This design was run with a modified .lib file in place of the original IHP SG13G2 PDK's. Gate delays, capacitances and power were changed (see the excerpt below), so these are not the results of the original IHP SG13G2. The PDK's .lef, .gds and wire RC files are unchanged.

--- src/rtl/pipe_ctrl_pkg.sv ---
// rtl/pipe_ctrl_pkg.sv - shared pipeline-control encodings and widths
package pipe_ctrl_pkg;

    localparam int REG_W = 5;

    // Hazard FSM state encodings; code 3 is never entered deliberately
    localparam logic [1:0] ST_RUN      = 2'd0;
    localparam logic [1:0] ST_FLUSH    = 2'd1;
    localparam logic [1:0] ST_MEM_WAIT = 2'd2;

    // ALU control codes seen in ID/EX; a bubble loads ALU_NOP
    localparam logic [1:0] ALU_NOP = 2'b00;
    localparam logic [1:0] ALU_JC  = 2'b10;
    localparam logic [1:0] ALU_JZ  = 2'b11;

    localparam logic [15:0] STALL_MAX = 16'hFFFF;

endpackage

--- src/rtl/hazard_ctrl_if.sv ---
// rtl/hazard_ctrl_if.sv - pipeline-side hazard signals and control outputs
interface hazard_ctrl_if
    import pipe_ctrl_pkg::*;
#(
    parameter int REG_W = pipe_ctrl_pkg::REG_W
);
    logic             id_valid;
    logic [REG_W-1:0] id_rs;
    logic [REG_W-1:0] id_rt;
    logic             id_uses_rt;
    logic             ex_mem_read;
    logic [REG_W-1:0] ex_rd;
    logic             ex_branch;
    logic             ex_taken;
    logic             mem_busy;
    logic             cnt_clr;

    logic             pc_write;
    logic             ifid_write;
    logic             ifid_flush;
    logic             idex_bubble;
    logic             pipe_freeze;
    logic [1:0]       state;
    logic [15:0]      stall_cnt;

    // Pipeline datapath side: supplies stage status, consumes controls
    modport master (
        output id_valid, id_rs, id_rt, id_uses_rt, ex_mem_read, ex_rd,
               ex_branch, ex_taken, mem_busy, cnt_clr,
        input  pc_write, ifid_write, ifid_flush, idex_bubble, pipe_freeze,
               state, stall_cnt
    );

    // Hazard controller side
    modport slave (
        input  id_valid, id_rs, id_rt, id_uses_rt, ex_mem_read, ex_rd,
               ex_branch, ex_taken, mem_busy, cnt_clr,
        output pc_write, ifid_write, ifid_flush, idex_bubble, pipe_freeze,
               state, stall_cnt
    );
endinterface

--- src/rtl/load_use_detect.sv ---
// rtl/load_use_detect.sv - combinational LW-to-use register hazard compare
module load_use_detect
    import pipe_ctrl_pkg::*;
#(
    parameter int REG_W = pipe_ctrl_pkg::REG_W
) (
    input  logic             i_id_valid,
    input  logic [REG_W-1:0] i_id_rs,
    input  logic [REG_W-1:0] i_id_rt,
    input  logic             i_id_uses_rt,
    input  logic             i_ex_mem_read,
    input  logic [REG_W-1:0] i_ex_rd,
    output logic             o_hazard
);
    logic w_rs_hit;
    logic w_rt_hit;

    // Register 0 is hard-wired, so a load targeting it never creates a dependency
    assign w_rs_hit = (i_ex_rd == i_id_rs);
    assign w_rt_hit = i_id_uses_rt & (i_ex_rd == i_id_rt);
    assign o_hazard = i_id_valid & i_ex_mem_read & (i_ex_rd != '0) & (w_rs_hit | w_rt_hit);
endmodule

--- src/rtl/hazard_ctrl.sv ---
// rtl/hazard_ctrl.sv - pipeline stall/flush/freeze controller FSM
module hazard_ctrl
    import pipe_ctrl_pkg::*;
#(
    parameter int FLUSH_CYCLES = 2,
    parameter int REG_W        = pipe_ctrl_pkg::REG_W
) (
    input  logic         clk,
    input  logic         rst_n,
    hazard_ctrl_if.slave bus
);
    logic [1:0]  r_state;
    logic [1:0]  r_flush_cnt;
    logic [15:0] r_stall_cnt;

    logic        w_load_use;
    logic        w_taken;
    logic [1:0]  w_next_state;
    logic [1:0]  w_next_flush_cnt;
    logic        w_pc_write;
    logic        w_ifid_write;
    logic        w_ifid_flush;
    logic        w_idex_bubble;
    logic        w_pipe_freeze;

    load_use_detect #(.REG_W(REG_W)) u_load_use (
        .i_id_valid    (bus.id_valid),
        .i_id_rs       (bus.id_rs),
        .i_id_rt       (bus.id_rt),
        .i_id_uses_rt  (bus.id_uses_rt),
        .i_ex_mem_read (bus.ex_mem_read),
        .i_ex_rd       (bus.ex_rd),
        .o_hazard      (w_load_use)
    );

    assign w_taken = bus.ex_branch & bus.ex_taken;

    // Control outputs and next state: reset, then mem_busy, then jump, then load-use
    always_comb begin
        w_pc_write       = 1'b1;
        w_ifid_write     = 1'b1;
        w_ifid_flush     = 1'b0;
        w_idex_bubble    = 1'b0;
        w_pipe_freeze    = 1'b0;
        w_next_state     = r_state;
        w_next_flush_cnt = r_flush_cnt;
        if (!rst_n) begin
            w_pc_write       = 1'b0;
            w_ifid_write     = 1'b0;
            w_ifid_flush     = 1'b1;
            w_idex_bubble    = 1'b1;
            w_next_state     = ST_RUN;
            w_next_flush_cnt = 2'd0;
        end else if (bus.mem_busy) begin
            // Whole pipeline holds; a pending flush resumes once memory is ready
            w_pc_write    = 1'b0;
            w_ifid_write  = 1'b0;
            w_pipe_freeze = 1'b1;
            case (r_state)
                ST_FLUSH:            w_next_state = ST_FLUSH;
                ST_RUN, ST_MEM_WAIT: w_next_state = ST_MEM_WAIT;
                default:             w_next_state = ST_RUN;
            endcase
        end else begin
            case (r_state)
                ST_FLUSH: begin
                    // EX holds a bubble here, so neither jumps nor load-use apply
                    w_ifid_flush  = 1'b1;
                    w_idex_bubble = 1'b1;
                    if (r_flush_cnt <= 2'd1) begin
                        w_next_state     = ST_RUN;
                        w_next_flush_cnt = 2'd0;
                    end else begin
                        w_next_flush_cnt = r_flush_cnt - 2'd1;
                    end
                end
                ST_RUN, ST_MEM_WAIT: begin
                    w_next_state = ST_RUN;
                    if (w_taken) begin
                        w_ifid_flush  = 1'b1;
                        w_idex_bubble = 1'b1;
                        if (FLUSH_CYCLES > 1) begin
                            w_next_state     = ST_FLUSH;
                            w_next_flush_cnt = 2'(FLUSH_CYCLES - 1);
                        end
                    end else if (w_load_use) begin
                        w_pc_write    = 1'b0;
                        w_ifid_write  = 1'b0;
                        w_idex_bubble = 1'b1;
                    end
                end
                default: begin
                    w_next_state     = ST_RUN;
                    w_next_flush_cnt = 2'd0;
                end
            endcase
        end
    end

    // FSM state and remaining-flush counter
    always_ff @(posedge clk or negedge rst_n) begin
        if (!rst_n) begin
            r_state     <= ST_RUN;
            r_flush_cnt <= 2'd0;
        end else begin
            r_state     <= w_next_state;
            r_flush_cnt <= w_next_flush_cnt;
        end
    end

    // Saturating count of cycles in which the PC did not advance
    always_ff @(posedge clk or negedge rst_n) begin
        if (!rst_n) begin
            r_stall_cnt <= 16'd0;
        end else if (bus.cnt_clr) begin
            r_stall_cnt <= 16'd0;
        end else if (!w_pc_write && (r_stall_cnt != STALL_MAX)) begin
            r_stall_cnt <= r_stall_cnt + 16'd1;
        end
    end

    assign bus.pc_write    = w_pc_write;
    assign bus.ifid_write  = w_ifid_write;
    assign bus.ifid_flush  = w_ifid_flush;
    assign bus.idex_bubble = w_idex_bubble;
    assign bus.pipe_freeze = w_pipe_freeze;
    assign bus.state       = r_state;
    assign bus.stall_cnt   = r_stall_cnt;
endmodule

--- src/flat_wrapper.sv ---
// flat-port wrapper written by rule: the top's interface ports become plain ports
module hazard_ctrl_flat import pipe_ctrl_pkg::*;
#(
    parameter int FLUSH_CYCLES = 2,
    parameter int REG_W        = pipe_ctrl_pkg::REG_W
)
  (clk, rst_n, bus_id_valid, bus_id_rs, bus_id_rt, bus_id_uses_rt, bus_ex_mem_read, bus_ex_rd, bus_ex_branch, bus_ex_taken, bus_mem_busy, bus_cnt_clr, bus_pc_write, bus_ifid_write, bus_ifid_flush, bus_idex_bubble, bus_pipe_freeze, bus_state, bus_stall_cnt);
  hazard_ctrl_if #(.REG_W(REG_W)) bus_i ();
  input  logic clk;
  input  logic rst_n;
  input wire logic [$bits(bus_i.id_valid)-1:0] bus_id_valid;
  input wire logic [$bits(bus_i.id_rs)-1:0] bus_id_rs;
  input wire logic [$bits(bus_i.id_rt)-1:0] bus_id_rt;
  input wire logic [$bits(bus_i.id_uses_rt)-1:0] bus_id_uses_rt;
  input wire logic [$bits(bus_i.ex_mem_read)-1:0] bus_ex_mem_read;
  input wire logic [$bits(bus_i.ex_rd)-1:0] bus_ex_rd;
  input wire logic [$bits(bus_i.ex_branch)-1:0] bus_ex_branch;
  input wire logic [$bits(bus_i.ex_taken)-1:0] bus_ex_taken;
  input wire logic [$bits(bus_i.mem_busy)-1:0] bus_mem_busy;
  input wire logic [$bits(bus_i.cnt_clr)-1:0] bus_cnt_clr;
  output wire logic [$bits(bus_i.pc_write)-1:0] bus_pc_write;
  output wire logic [$bits(bus_i.ifid_write)-1:0] bus_ifid_write;
  output wire logic [$bits(bus_i.ifid_flush)-1:0] bus_ifid_flush;
  output wire logic [$bits(bus_i.idex_bubble)-1:0] bus_idex_bubble;
  output wire logic [$bits(bus_i.pipe_freeze)-1:0] bus_pipe_freeze;
  output wire logic [$bits(bus_i.state)-1:0] bus_state;
  output wire logic [$bits(bus_i.stall_cnt)-1:0] bus_stall_cnt;
  assign bus_i.id_valid = bus_id_valid;
  assign bus_i.id_rs = bus_id_rs;
  assign bus_i.id_rt = bus_id_rt;
  assign bus_i.id_uses_rt = bus_id_uses_rt;
  assign bus_i.ex_mem_read = bus_ex_mem_read;
  assign bus_i.ex_rd = bus_ex_rd;
  assign bus_i.ex_branch = bus_ex_branch;
  assign bus_i.ex_taken = bus_ex_taken;
  assign bus_i.mem_busy = bus_mem_busy;
  assign bus_i.cnt_clr = bus_cnt_clr;
  assign bus_pc_write = bus_i.pc_write;
  assign bus_ifid_write = bus_i.ifid_write;
  assign bus_ifid_flush = bus_i.ifid_flush;
  assign bus_idex_bubble = bus_i.idex_bubble;
  assign bus_pipe_freeze = bus_i.pipe_freeze;
  assign bus_state = bus_i.state;
  assign bus_stall_cnt = bus_i.stall_cnt;
  hazard_ctrl #(.FLUSH_CYCLES(FLUSH_CYCLES), .REG_W(REG_W)) u_core (.clk(clk), .rst_n(rst_n), .bus(bus_i));
endmodule
--- config.mk ---
export PLATFORM = ihp-sg13g2
export DESIGN_NAME = hazard_ctrl_flat
export DESIGN_NICKNAME = d
export VERILOG_FILES = /design/src/rtl/pipe_ctrl_pkg.sv /design/src/rtl/hazard_ctrl_if.sv /design/src/rtl/load_use_detect.sv /design/src/rtl/hazard_ctrl.sv /design/src/flat_wrapper.sv
export SDC_FILE = /design/constraint.sdc
export NUM_CORES = 1
export LEC_CHECK = 0
export BUFFER_PORTS_ARGS = -buffer_cell sg13g2_buf_2
export CORE_MARGIN = 24
export CORE_UTILIZATION = 45
export DETAILED_ROUTE_END_ITERATION = 6
export LIB_FILES = /design/modified/sg13g2_stdcell_typ_1p20V_25C.lib
export PLACE_DENSITY = 0.76
export SLEW_MARGIN = 15
export SYNTH_ARGS = -nofsm -noshare
export SYNTH_HDL_FRONTEND = slang
export SYNTH_SLANG_ARGS = --single-unit
--- constraint.sdc ---
create_clock -name clk -period 7 [get_ports clk]
set_clock_uncertainty 0.2 [all_clocks]
set_input_delay 1.75 -clock clk [delete_from_list [all_inputs] [get_ports clk]]
set_output_delay 1.75 -clock clk [all_outputs]
set_load 0.005 [all_outputs]
--- ihp-sg13g2_excerpts/config.mk ---
# Excerpt of ihp-sg13g2/config.mk
# A value set with ?= is a default, which the design's own settings replace.
export DONT_USE_CELLS += \
sg13g2_lgcp_1 \
sg13g2_sighold \
sg13g2_slgcp_1 \
sg13g2_dfrbp_2
export IO_PLACER_V ?= Metal2
export IO_PLACER_H ?= Metal3
export MIN_ROUTING_LAYER    ?= Metal2
export MAX_ROUTING_LAYER    ?= Metal5
--- ihp-sg13g2_excerpts/tech.lef ---
# Excerpt of ihp-sg13g2/lef/sg13g2_tech.lef
LAYER Metal2
  TYPE ROUTING ;
  DIRECTION VERTICAL ;
  PITCH 0.48 ;
  WIDTH 0.20 ;
END Metal2
LAYER Metal3
  TYPE ROUTING ;
  DIRECTION HORIZONTAL ;
  PITCH 0.42 ;
  WIDTH 0.20 ;
END Metal3
LAYER Metal4
  TYPE ROUTING ;
  DIRECTION VERTICAL ;
  PITCH 0.48 ;
  WIDTH 0.20 ;
END Metal4
LAYER Metal5
  TYPE ROUTING ;
  DIRECTION HORIZONTAL ;
  PITCH 0.42 ;
  WIDTH 0.20 ;
END Metal5
# Excerpt of ihp-sg13g2/lef/sg13g2_stdcell.lef
SITE CoreSite
  CLASS CORE ;
  SIZE 0.48 BY 3.78 ;
END CoreSite
--- ihp-sg13g2_excerpts/setRC.tcl ---
# Excerpt of ihp-sg13g2/setRC.tcl
# kohm/um and pF/um, for estimates until the routed wires are extracted.
set_layer_rc -layer Metal2 -resistance 2.53519E-03 -capacitance 1.69121E-04
set_layer_rc -layer Metal3 -resistance 1.54329E-03 -capacitance 1.82832E-04
set_layer_rc -layer Metal4 -resistance 6.31424E-04 -capacitance 1.66454E-04
set_layer_rc -layer Metal5 -resistance 6.84051E-04 -capacitance 8.57431E-05
set_wire_rc -signal -resistance 2.07259E-03 -capacitance 1.73072E-04
set_wire_rc -clock -resistance 2.48603E-03 -capacitance 1.44812E-04
--- ihp-sg13g2_excerpts/modified/cells.lib ---
/* Modified .lib (not the original IHP SG13G2 values) */
/* Excerpt of the modified library that the flow read. Cells: for some kinds of gate, the type with
   the most instances after synthesis. Some cells of the worst setup path after synthesis are
   included. Delay tables are given for some arcs of that path, cut to the rows and columns near its
   slews and loads. Where several tables fit an arc's edges, the slowest sets its delay; tables that
   set no delay on this path are left out. The other tables are samples, cut to their first index
   points. Everything else is left out. */
/* /design/modified/sg13g2_stdcell_typ_1p20V_25C.lib (modified) */
library (sg13g2_stdcell_typ_1p20V_25C) {
  delay_model : table_lookup;
  capacitive_load_unit (1,pf);
  leakage_power_unit : "1pW";
  time_unit : "1ns";
  voltage_unit : "1V";
  nom_voltage : 1.2;
  power_lut_template (POWER_7x7ds1) {
    variable_1 : input_transition_time;
    variable_2 : total_output_net_capacitance;
  }
  lu_table_template (TIMING_DELAY_7x7ds1) {
    variable_1 : input_net_transition;
    variable_2 : total_output_net_capacitance;
  }
  power_lut_template (passive_POWER_7x1ds1) {
    variable_1 : input_transition_time;
  }
  cell (sg13g2_a21oi_1) {
    area : 9.072;
    cell_leakage_power : 53.8042;
    pin (Y) {
      direction : "output";
      function : "!((A1*A2)+B1)";
    }
    pin (A1) {
      direction : "input";
      capacitance : 0.00319476;
    }
    pin (A2) {
      direction : "input";
      capacitance : 0.00323246;
    }
    pin (B1) {
      direction : "input";
      capacitance : 0.00305099;
    }
  }
  cell (sg13g2_a22oi_1) {
    area : 10.8486;
    pin (Y) {
      direction : "output";
      function : "!((A1*A2)+(B1*B2))";
      timing () {
        related_pin : "B1";
        timing_sense : negative_unate;
        timing_type : combinational;
        when : "(A1 * !A2)";
        cell_fall (TIMING_DELAY_7x7ds1) {
          index_1 ("0.0966, 0.174");
          index_2 ("0.001, 0.0234");
          values ( \
            "0.0592172, 0.154495", \
            "0.0734821, 0.183234" \
          );
        }
      }
    }
    pin (A1) {
      direction : "input";
      capacitance : 0.00328983;
    }
    pin (A2) {
      direction : "input";
      capacitance : 0.00328143;
    }
    pin (B1) {
      direction : "input";
      capacitance : 0.00322014;
    }
    pin (B2) {
      direction : "input";
      capacitance : 0.00319631;
    }
  }
  cell (sg13g2_and4_1) {
    area : 14.5152;
    cell_leakage_power : 51.6491;
    pin (X) {
      direction : "output";
      function : "(A*B*C*D)";
      timing () {
        related_pin : "A";
        timing_sense : positive_unate;
        timing_type : combinational;
        cell_rise (TIMING_DELAY_7x7ds1) {
          index_1 ("0.0186, 0.0966");
          index_2 ("0.001, 0.0234");
          values ( \
            "0.149056, 0.257611", \
            "0.188457, 0.297911" \
          );
        }
      }
    }
    pin (A) {
      direction : "input";
      capacitance : 0.00215649;
    }
    pin (B) {
      direction : "input";
      capacitance : 0.00227117;
    }
    pin (C) {
      direction : "input";
      capacitance : 0.00226698;
    }
    pin (D) {
      direction : "input";
      capacitance : 0.00227423;
    }
  }
  cell (sg13g2_buf_1) {
    area : 7.2576;
    cell_leakage_power : 54.0553;
    pin (X) {
      direction : "output";
      function : "A";
    }
    pin (A) {
      direction : "input";
      capacitance : 0.00242183;
    }
  }
  cell (sg13g2_buf_2) {
    area : 9.072;
    pin (X) {
      direction : "output";
      function : "A";
      timing () {
        related_pin : "A";
        timing_sense : positive_unate;
        timing_type : combinational;
        cell_rise (TIMING_DELAY_7x7ds1) {
          index_1 ("0.0186, 0.0966, 0.174");
          index_2 ("0.001, 0.0468, 0.078");
          values ( \
            "0.067282, 0.151442, 0.20396", \
            "0.11221, 0.197668, 0.250128", \
            "0.14128, 0.228515, 0.281056" \
          );
        }
      }
    }
    pin (A) {
      direction : "input";
      capacitance : 0.00280261;
    }
  }
  cell (sg13g2_dfrbpq_1) {
    area : 48.9888;
    cell_leakage_power : 306.31;
    pin (Q) {
      direction : "output";
      function : "IQ";
      timing () {
        related_pin : "CLK";
        timing_sense : non_unate;
        timing_type : rising_edge;
        cell_rise (TIMING_DELAY_7x7ds1) {
          index_1 ("0.0186, 0.0966");
          index_2 ("0.001, 0.0234, 0.039");
          values ( \
            "0.161001, 0.228203, 0.272818", \
            "0.199699, 0.267493, 0.312228" \
          );
        }
      }
    }
    pin (CLK) {
      direction : "input";
      capacitance : 0.00340671;
      internal_power () {
        rise_power (passive_POWER_7x1ds1) {
          index_1 ("0.0186, 0.0966, 0.174");
          values ( \
            "0.00729089, 0.00703593, 0.00705335" \
          );
        }
      }
    }
    pin (D) {
      direction : "input";
      capacitance : 0.00174613;
    }
    pin (RESET_B) {
      direction : "input";
      capacitance : 0.00625659;
    }
    ff (IQ,IQN) {
      clear : "RESET_B'";
      clocked_on : "CLK";
      next_state : "D";
    }
  }
  cell (sg13g2_inv_1) {
    area : 5.4432;
    cell_leakage_power : 25.2013;
    pin (Y) {
      direction : "output";
      function : "!(A)";
      timing () {
        related_pin : "A";
        timing_sense : negative_unate;
        timing_type : combinational;
        cell_fall (TIMING_DELAY_7x7ds1) {
          index_1 ("0.0186, 0.0966, 0.174");
          index_2 ("0.001, 0.0234");
          values ( \
            "0.0264455, 0.0959571", \
            "0.05278, 0.156741", \
            "0.067041, 0.20202" \
          );
        }
      }
    }
    pin (A) {
      direction : "input";
      capacitance : 0.00375636;
    }
  }
  cell (sg13g2_mux2_1) {
    area : 18.144;
    cell_leakage_power : 135.486;
    pin (X) {
      direction : "output";
      function : "(!S*A0)+(S*A1)";
      timing () {
        related_pin : "A0";
        timing_sense : positive_unate;
        timing_type : combinational;
        cell_rise (TIMING_DELAY_7x7ds1) {
          index_1 ("0.0186, 0.0966, 0.174");
          index_2 ("0.001, 0.0234, 0.039");
          values ( \
            "0.0948702, 0.179673, 0.232977", \
            "0.137516, 0.222718, 0.276138", \
            "0.166536, 0.252811, 0.306403" \
          );
        }
      }
      internal_power () {
        related_pin : "S";
        rise_power (POWER_7x7ds1) {
          index_1 ("0.0186, 0.0966");
          index_2 ("0.001, 0.0234, 0.039");
          values ( \
            "0.0058999, 0.00614729, 0.00616517", \
            "0.00584053, 0.00607537, 0.00611333" \
          );
        }
      }
    }
    pin (A0) {
      direction : "input";
      capacitance : 0.0035313;
    }
    pin (A1) {
      direction : "input";
      capacitance : 0.00366345;
    }
    pin (S) {
      direction : "input";
      capacitance : 0.00641389;
    }
  }
  cell (sg13g2_nand4_1) {
    area : 10.8864;
    cell_leakage_power : 32.9658;
    pin (Y) {
      direction : "output";
      function : "!(A*B*C*D)";
      timing () {
        related_pin : "A";
        timing_sense : negative_unate;
        timing_type : combinational;
        cell_rise (TIMING_DELAY_7x7ds1) {
          index_1 ("0.0186, 0.0966");
          index_2 ("0.001, 0.0234, 0.039");
          values ( \
            "0.0291622, 0.0971051, 0.143368", \
            "0.0562021, 0.143378, 0.191038" \
          );
        }
      }
    }
    pin (A) {
      direction : "input";
      capacitance : 0.00292845;
    }
    pin (B) {
      direction : "input";
      capacitance : 0.00307055;
    }
    pin (C) {
      direction : "input";
      capacitance : 0.00308965;
    }
    pin (D) {
      direction : "input";
      capacitance : 0.00305933;
    }
  }
  cell (sg13g2_nor2_1) {
    area : 7.2576;
    cell_leakage_power : 55.5587;
    pin (Y) {
      direction : "output";
      function : "!(A+B)";
    }
    pin (A) {
      direction : "input";
      capacitance : 0.00367922;
    }
    pin (B) {
      direction : "input";
      capacitance : 0.00353206;
    }
  }
  cell (sg13g2_nor4_1) {
    area : 10.8864;
    pin (Y) {
      direction : "output";
      function : "!(A+B+C+D)";
      timing () {
        related_pin : "A";
        timing_sense : negative_unate;
        timing_type : combinational;
        cell_rise (TIMING_DELAY_7x7ds1) {
          index_1 ("0.0186, 0.0966, 0.174");
          index_2 ("0.001, 0.0234");
          values ( \
            "0.104283, 0.344342", \
            "0.127045, 0.367806", \
            "0.142211, 0.385184" \
          );
        }
      }
    }
    pin (A) {
      direction : "input";
      capacitance : 0.00361397;
    }
    pin (B) {
      direction : "input";
      capacitance : 0.00363363;
    }
    pin (C) {
      direction : "input";
      capacitance : 0.00359652;
    }
    pin (D) {
      direction : "input";
      capacitance : 0.00342743;
    }
  }
  cell (sg13g2_o21ai_1) {
    area : 9.072;
    cell_leakage_power : 56.988;
    pin (Y) {
      direction : "output";
      function : "!((A1+A2)*B1)";
      timing () {
        related_pin : "A1";
        timing_sense : negative_unate;
        timing_type : combinational;
        cell_rise (TIMING_DELAY_7x7ds1) {
          index_1 ("0.0186, 0.0966, 0.174");
          index_2 ("0.001, 0.0234");
          values ( \
            "0.0962518, 0.322023", \
            "0.137302, 0.368686", \
            "0.163993, 0.408622" \
          );
        }
      }
    }
    pin (A1) {
      direction : "input";
      capacitance : 0.00350641;
    }
    pin (A2) {
      direction : "input";
      capacitance : 0.00347422;
    }
    pin (B1) {
      direction : "input";
      capacitance : 0.00333802;
    }
  }
  cell (sg13g2_or2_1) {
    area : 9.072;
    cell_leakage_power : 58.5964;
    pin (X) {
      direction : "output";
      function : "(A+B)";
      timing () {
        related_pin : "A";
        timing_sense : positive_unate;
        timing_type : combinational;
        cell_rise (TIMING_DELAY_7x7ds1) {
          index_1 ("0.0186, 0.0966, 0.174");
          index_2 ("0.001, 0.0234, 0.039");
          values ( \
            "0.0631307, 0.137022, 0.185667", \
            "0.104754, 0.179231, 0.227936", \
            "0.131597, 0.207048, 0.255706" \
          );
        }
      }
    }
    pin (A) {
      direction : "input";
      capacitance : 0.00306125;
    }
    pin (B) {
      direction : "input";
      capacitance : 0.00284843;
    }
  }
  cell (sg13g2_xor2_1) {
    area : 14.5152;
    cell_leakage_power : 110.89;
    pin (X) {
      direction : "output";
      function : "(A^B)";
      timing () {
        related_pin : "A";
        timing_sense : positive_unate;
        timing_type : combinational;
        when : "!B";
        cell_fall (TIMING_DELAY_7x7ds1) {
          index_1 ("0.0186, 0.0966");
          index_2 ("0.001, 0.0234");
          values ( \
            "0.128856, 0.219309", \
            "0.171376, 0.26332" \
          );
        }
      }
      internal_power () {
        related_pin : "B";
        rise_power (POWER_7x7ds1) {
          index_1 ("0.0186, 0.0966, 0.174");
          index_2 ("0.001, 0.0234, 0.039");
          values ( \
            "0.00601146, 0.00565724, 0.00547412", \
            "0.00542192, 0.00537496, 0.00525664", \
            "0.00529025, 0.00530816, 0.00522133" \
          );
        }
      }
    }
    pin (A) {
      direction : "input";
      capacitance : 0.00764121;
    }
    pin (B) {
      direction : "input";
      capacitance : 0.00683036;
    }
  }
}
# results with the modified .lib
======== The excerpt's cells in the synthesized netlist ========
instances and area
  library cell      count  total area (sq um)
  dfrbpq_1          20     979.8
  nor2_1            17     123.4
  a21oi_1           12     108.9
  inv_1             11     59.9
  mux2_1            10     181.4
  nand4_1           10     108.9
  xor2_1            9      130.6
  and4_1            5      72.6
  buf_1             5      36.3
  nor4_1            2      21.8
  buf_2             2      18.1
  o21ai_1           2      18.1
  a22oi_1           1      10.8
  or2_1             1      9.1
  other types (11)  47     451.8
  all cells         154    2331.5

======== Slew, load and delay along the worst setup path after synthesis ========
Ideal clock, no wire load.
start of the path
  path kind ............................... input to output
  input arrival ........................... 1.7500 ns
arc by arc
  library cell  arc    edge in and out  input transition (ns)  fanout  output load (pF)  cell delay (ns)
  xor2_1        A->X   fall->fall       0.0000                 1       0.0037            0.1294
  nor4_1        A->Y   fall->rise       0.0593                 1       0.0034            0.1416
  a22oi_1       B1->Y  rise->fall       0.1103                 2       0.0071            0.0885
  o21ai_1       A1->Y  fall->rise       0.0686                 3       0.0073            0.1870
  buf_2         A->X   rise->rise       0.1654                 10      0.0300            0.1932
  buf_2         A->X   rise->rise       0.0900                 10      0.0318            0.1658
  inv_1         A->Y   rise->fall       0.0915                 2       0.0074            0.0801
  buf_1         A->X   fall->fall       0.0563                 1       0.0050            0.0942
at the end point
  arrival ................................. 2.8298 ns
  required time ........................... 5.0500 ns
  slack ................................... 2.2202 ns

# results with the modified .lib
==> implementation parameters <==
Parameter                              Value

Critical path
  Slowest cell on crit path ... sg13g2_o21ai_1
  Setup crit end kind ... primary output
  CP startpoint kind ... primary input
  Total buffers and inverters traversed by the critical path ... 3
  Critical Path Fanout Max ... 7
  Crit path arrival time ... roughly 3000 ps
  Worst Path Required ... 5050 ps
  Dominant cell type by count on the critical path ... sg13g2_buf_2
  Largest stage delay on the critical path ... 410 ps
  Kind of critical path ... primary input to primary output
  Worst setup slack for register-to-register paths ... between 4000 and 5000 ps
  Crit path cell chain ... buf_2 > xor2_1 > nor4_1 > a22oi_1 > o21ai_1 > inv_1 > buf_2
  Family of cells with the greatest summed delay on the critical path ... compound AO/OA/AOI/OAI gates

Clock tree
  Number of setup buffers added after CTS ... 0
  Clock tree sinks ... 20
  Number of H-tree levels ... 2
  Clock latency of the later-clocked register in the worst-skew pair ... 230 ps
  Number of gates resized after CTS ... 0
  Clock buffer count from CTS ... 5
  Number of buffers between clock root and the deepest sink ... 2
  TritonCTS clock tree ... done
  Cell at the root of the clock tree ... sg13g2_buf_4
  Number of hold buffers added after cts ... 0
  Worst-path clk slew ... ~50 ps

Layout
  Multi-input gate area in the final layout ... 1230 µm²
  Number of fill cells ... 283
  Highest-count cells in the layout ignoring fill and taps ... sg13g2_buf_2 (46), sg13g2_dfrbpq_1 (20), sg13g2_nor2_1 (17)
  Number of nets at the end of the flow ... around 230
  Area Overhead vs Synth ... 21.2%
  Final standard cell count with taps included and fillers excluded ... ~210
  Ratio of cells with drive above 1 in the final layout ... about a quarter
  Most common cell after layout, fill and taps aside ... sg13g2_buf_2
  Area of all sequential standard cells ... just under 1000 µm²
  N_diodes ... 0

Route
  Initial detailed-routing violation count ... 93
  DRC violation count after routing ... 0
  Number of routed nets with antenna violations ... 0
  Ratio of routed vias to standard cells ... ~5.9
  DRT Pass-1 Iters ... 4
  Average wire length per cell after detail routing ... 24.8 µm
  Post-Route WL ... approximately 5100 µm
  Total via count after detailed routing ... 1219

Timing
  Tcrit/Tclk final ... a little over two thirds
  Final min period ... just under 5000 ps
  Pins over their slew limit ... 0
  Final critical-path setup slack ... between 2000 and 2500 ps
  Maximum achievable frequency ... between 200 and 250 MHz
  RSZ-0062 raised after global routing ... no
  Max-Slew Margin vs Limit ... a little over 80%
  Final setup violation count ... 0
  Pins over their fanout limit ... 0
  Slew at the pin closest to its max-slew limit ... 443 ps
  Final-report hold violation count ... 0
  Setup tns final ... 0 ps

Floorplan
  # Taps ... 0
  Starting density of the core ... around 48%
  Chip height ... 120 µm
  Die Area ... 14400 µm²
  Horiz. Die Dim ... between 100 and 150 µm
  Ports ... 47
  Area inside the core boundary ... between 4000 and 5000 µm²
  Rows ... 18

Placed design
  Worst-case setup slack after placement ... roughly 2000 ps
  Input/output buffers ... 46
  Placed Instances ... approximately 200
  RePlAce Congestion ... just under 0.6
  Placed wire-length estimate after detailed placement ... between 4000 and 5000 µm

Synth
  Instance count of the mapped netlist ... about 150
  Net count after synthesis ... ~180
  Flip-flop and latch count after synthesis ... 20
  Proportion of synthesized chip area in sequential cells ... ~42%
  Mean instance size in the synthesized netlist ... roughly 15 µm²
  Number of library cell types mapped by synthesis ... 25
  YS warnings ... 1
  Cell Area, Synth ... 2330 µm²

Pwr
  Maximum vdd drop ... between 0.7 and 0.8 mV
  Leakage dissipation ... approximately 90 nW
  Total power ... between 0.15 and 0.2 mW
  Pwr/cell area ... about 60 nW/µm²

GRT
  GRT overflow ... 0
  Initial antenna violation count ... 0
  Vias in the first global route ... approximately 1.3k
  Global-route total usage across every layer ... 5.21%
  Largest net degree at the start of global routing ... 9
  Wire length of the first global-routing pass ... just over 8000 µm

Min path
  Path type of the worst min-delay path ... flop to flop

Job
  Maximum Capacitance Violations ... 0

Run status
  Result of the run ... finished clean
==> per-stage QoR <==
stage	area [µm²]	hold WS (ps)	utilization [%]
global placement	2750	80.7	56.6
floorplan	2330	62.6	-
CTS	2830	101	58.1
detailed placement	2750	85.4	56.6
global route	2830	119	58.1
finish	2830	101	58.1
==> metal layers <==
layer | wire [µm] | share of wire (%) | global-route usage (%)
Metal4 | 86 | 1.7 | 0
Metal3 | 2140 | 42 | 7.39
Metal5 | 0 | 0 | 0
Metal2 | 2870 | 56 | 14.3
==> cells by family after synthesis <==
kind of cell	Yosys count	share of synthesized area, %
XOR/XNOR	10	6.23
buffers and inverters	19	5.21
AO/OA/AOI/OAI	20	8.64
flip-flops	20	42.0
AND/OR/NAND/NOR	75	30.1
multiplexers	10	7.78
==> layout make-up <==
type                       count  area share, %
multi-input combinational    115           43.5
sequential                    20           34.7
timing repair buffer          54           16.8
clock buffer                   5           2.57
inverter                      12           2.38
==> power breakdown <==
| part | internal, mW | switching [mW] | total (mW) |
|---|---|---|---|
| Sequential | 0.103 | 0.00164 | 0.105 |
| Clock | 0.0150 | 0.0260 | 0.0411 |
| Combinational | 0.00670 | 0.0128 | 0.0195 |
==> cell usage after synthesis <==
library cell | n | area (µm²)
sg13g2_nand4_1 | 10 | 109
sg13g2_o21ai_1 | 2 | 18.1
sg13g2_nand2b_1 | 2 | 18.1
sg13g2_and3_1 | 1 | 12.7
sg13g2_a21oi_1 | 12 | 109
sg13g2_and2_1 | 5 | 45.4
sg13g2_nor2_1 | 17 | 123
sg13g2_a21o_1 | 5 | 63.5
sg13g2_nand3_1 | 10 | 90.7
sg13g2_mux2_1 | 10 | 181
sg13g2_nand2_1 | 2 | 14.5
sg13g2_inv_1 | 11 | 59.9
sg13g2_xnor2_1 | 1 | 14.5
sg13g2_nand3b_1 | 1 | 12.7
sg13g2_xor2_1 | 9 | 131
sg13g2_or2_1 | 1 | 9.07
sg13g2_nor4_1 | 2 | 21.8
sg13g2_nor2b_1 | 10 | 90.7
sg13g2_nor3_1 | 9 | 81.6
sg13g2_inv_2 | 1 | 7.26
sg13g2_a22oi_1 | 1 | 10.8
sg13g2_and4_1 | 5 | 72.6
sg13g2_buf_1 | 5 | 36.3
sg13g2_dfrbpq_1 | 20 | 980
sg13g2_buf_2 | 2 | 18.1
==> path summary, 6_finish.rpt <==
path                                              startpoint                                   end  depth (start not counted)
setup reg to reg             u_core.bus.state[0]$_DFFE_PN0P_  u_core.bus.stall_cnt[10]$_DFFE_PN0P_                          6
hold / removal             u_core.r_flush_cnt[1]$_DFFE_PN0P_     u_core.r_flush_cnt[1]$_DFFE_PN0P_                          2
setup / recovery                                bus_ex_rd[3]                          bus_pc_write                          7
min in group asynchronous                              rst_n       u_core.bus.state[1]$_DFFE_PN0P_                          2
hold reg to reg            u_core.r_flush_cnt[1]$_DFFE_PN0P_     u_core.r_flush_cnt[1]$_DFFE_PN0P_                          2
max in group asynchronous                              rst_n   u_core.bus.stall_cnt[6]$_DFFE_PN0P_                          3
==> worst reg2reg max path: cells and delay by family (launching register included) <==
family                 cells  stage delay (ps)
and+or+nand+nor            2              440
muxes                      1              230
AOI/OAI and AO/OA          2              550
buffers and inverters      1              290
DFF                        1              260
==> sequential cells by signal (all words and copies together), names as in the netlist <==
name                  cells
u_core.bus.state          2
u_core.bus.stall_cnt     16
u_core.r_flush_cnt        2
Note: power is estimated with default switching activity, not from simulation.
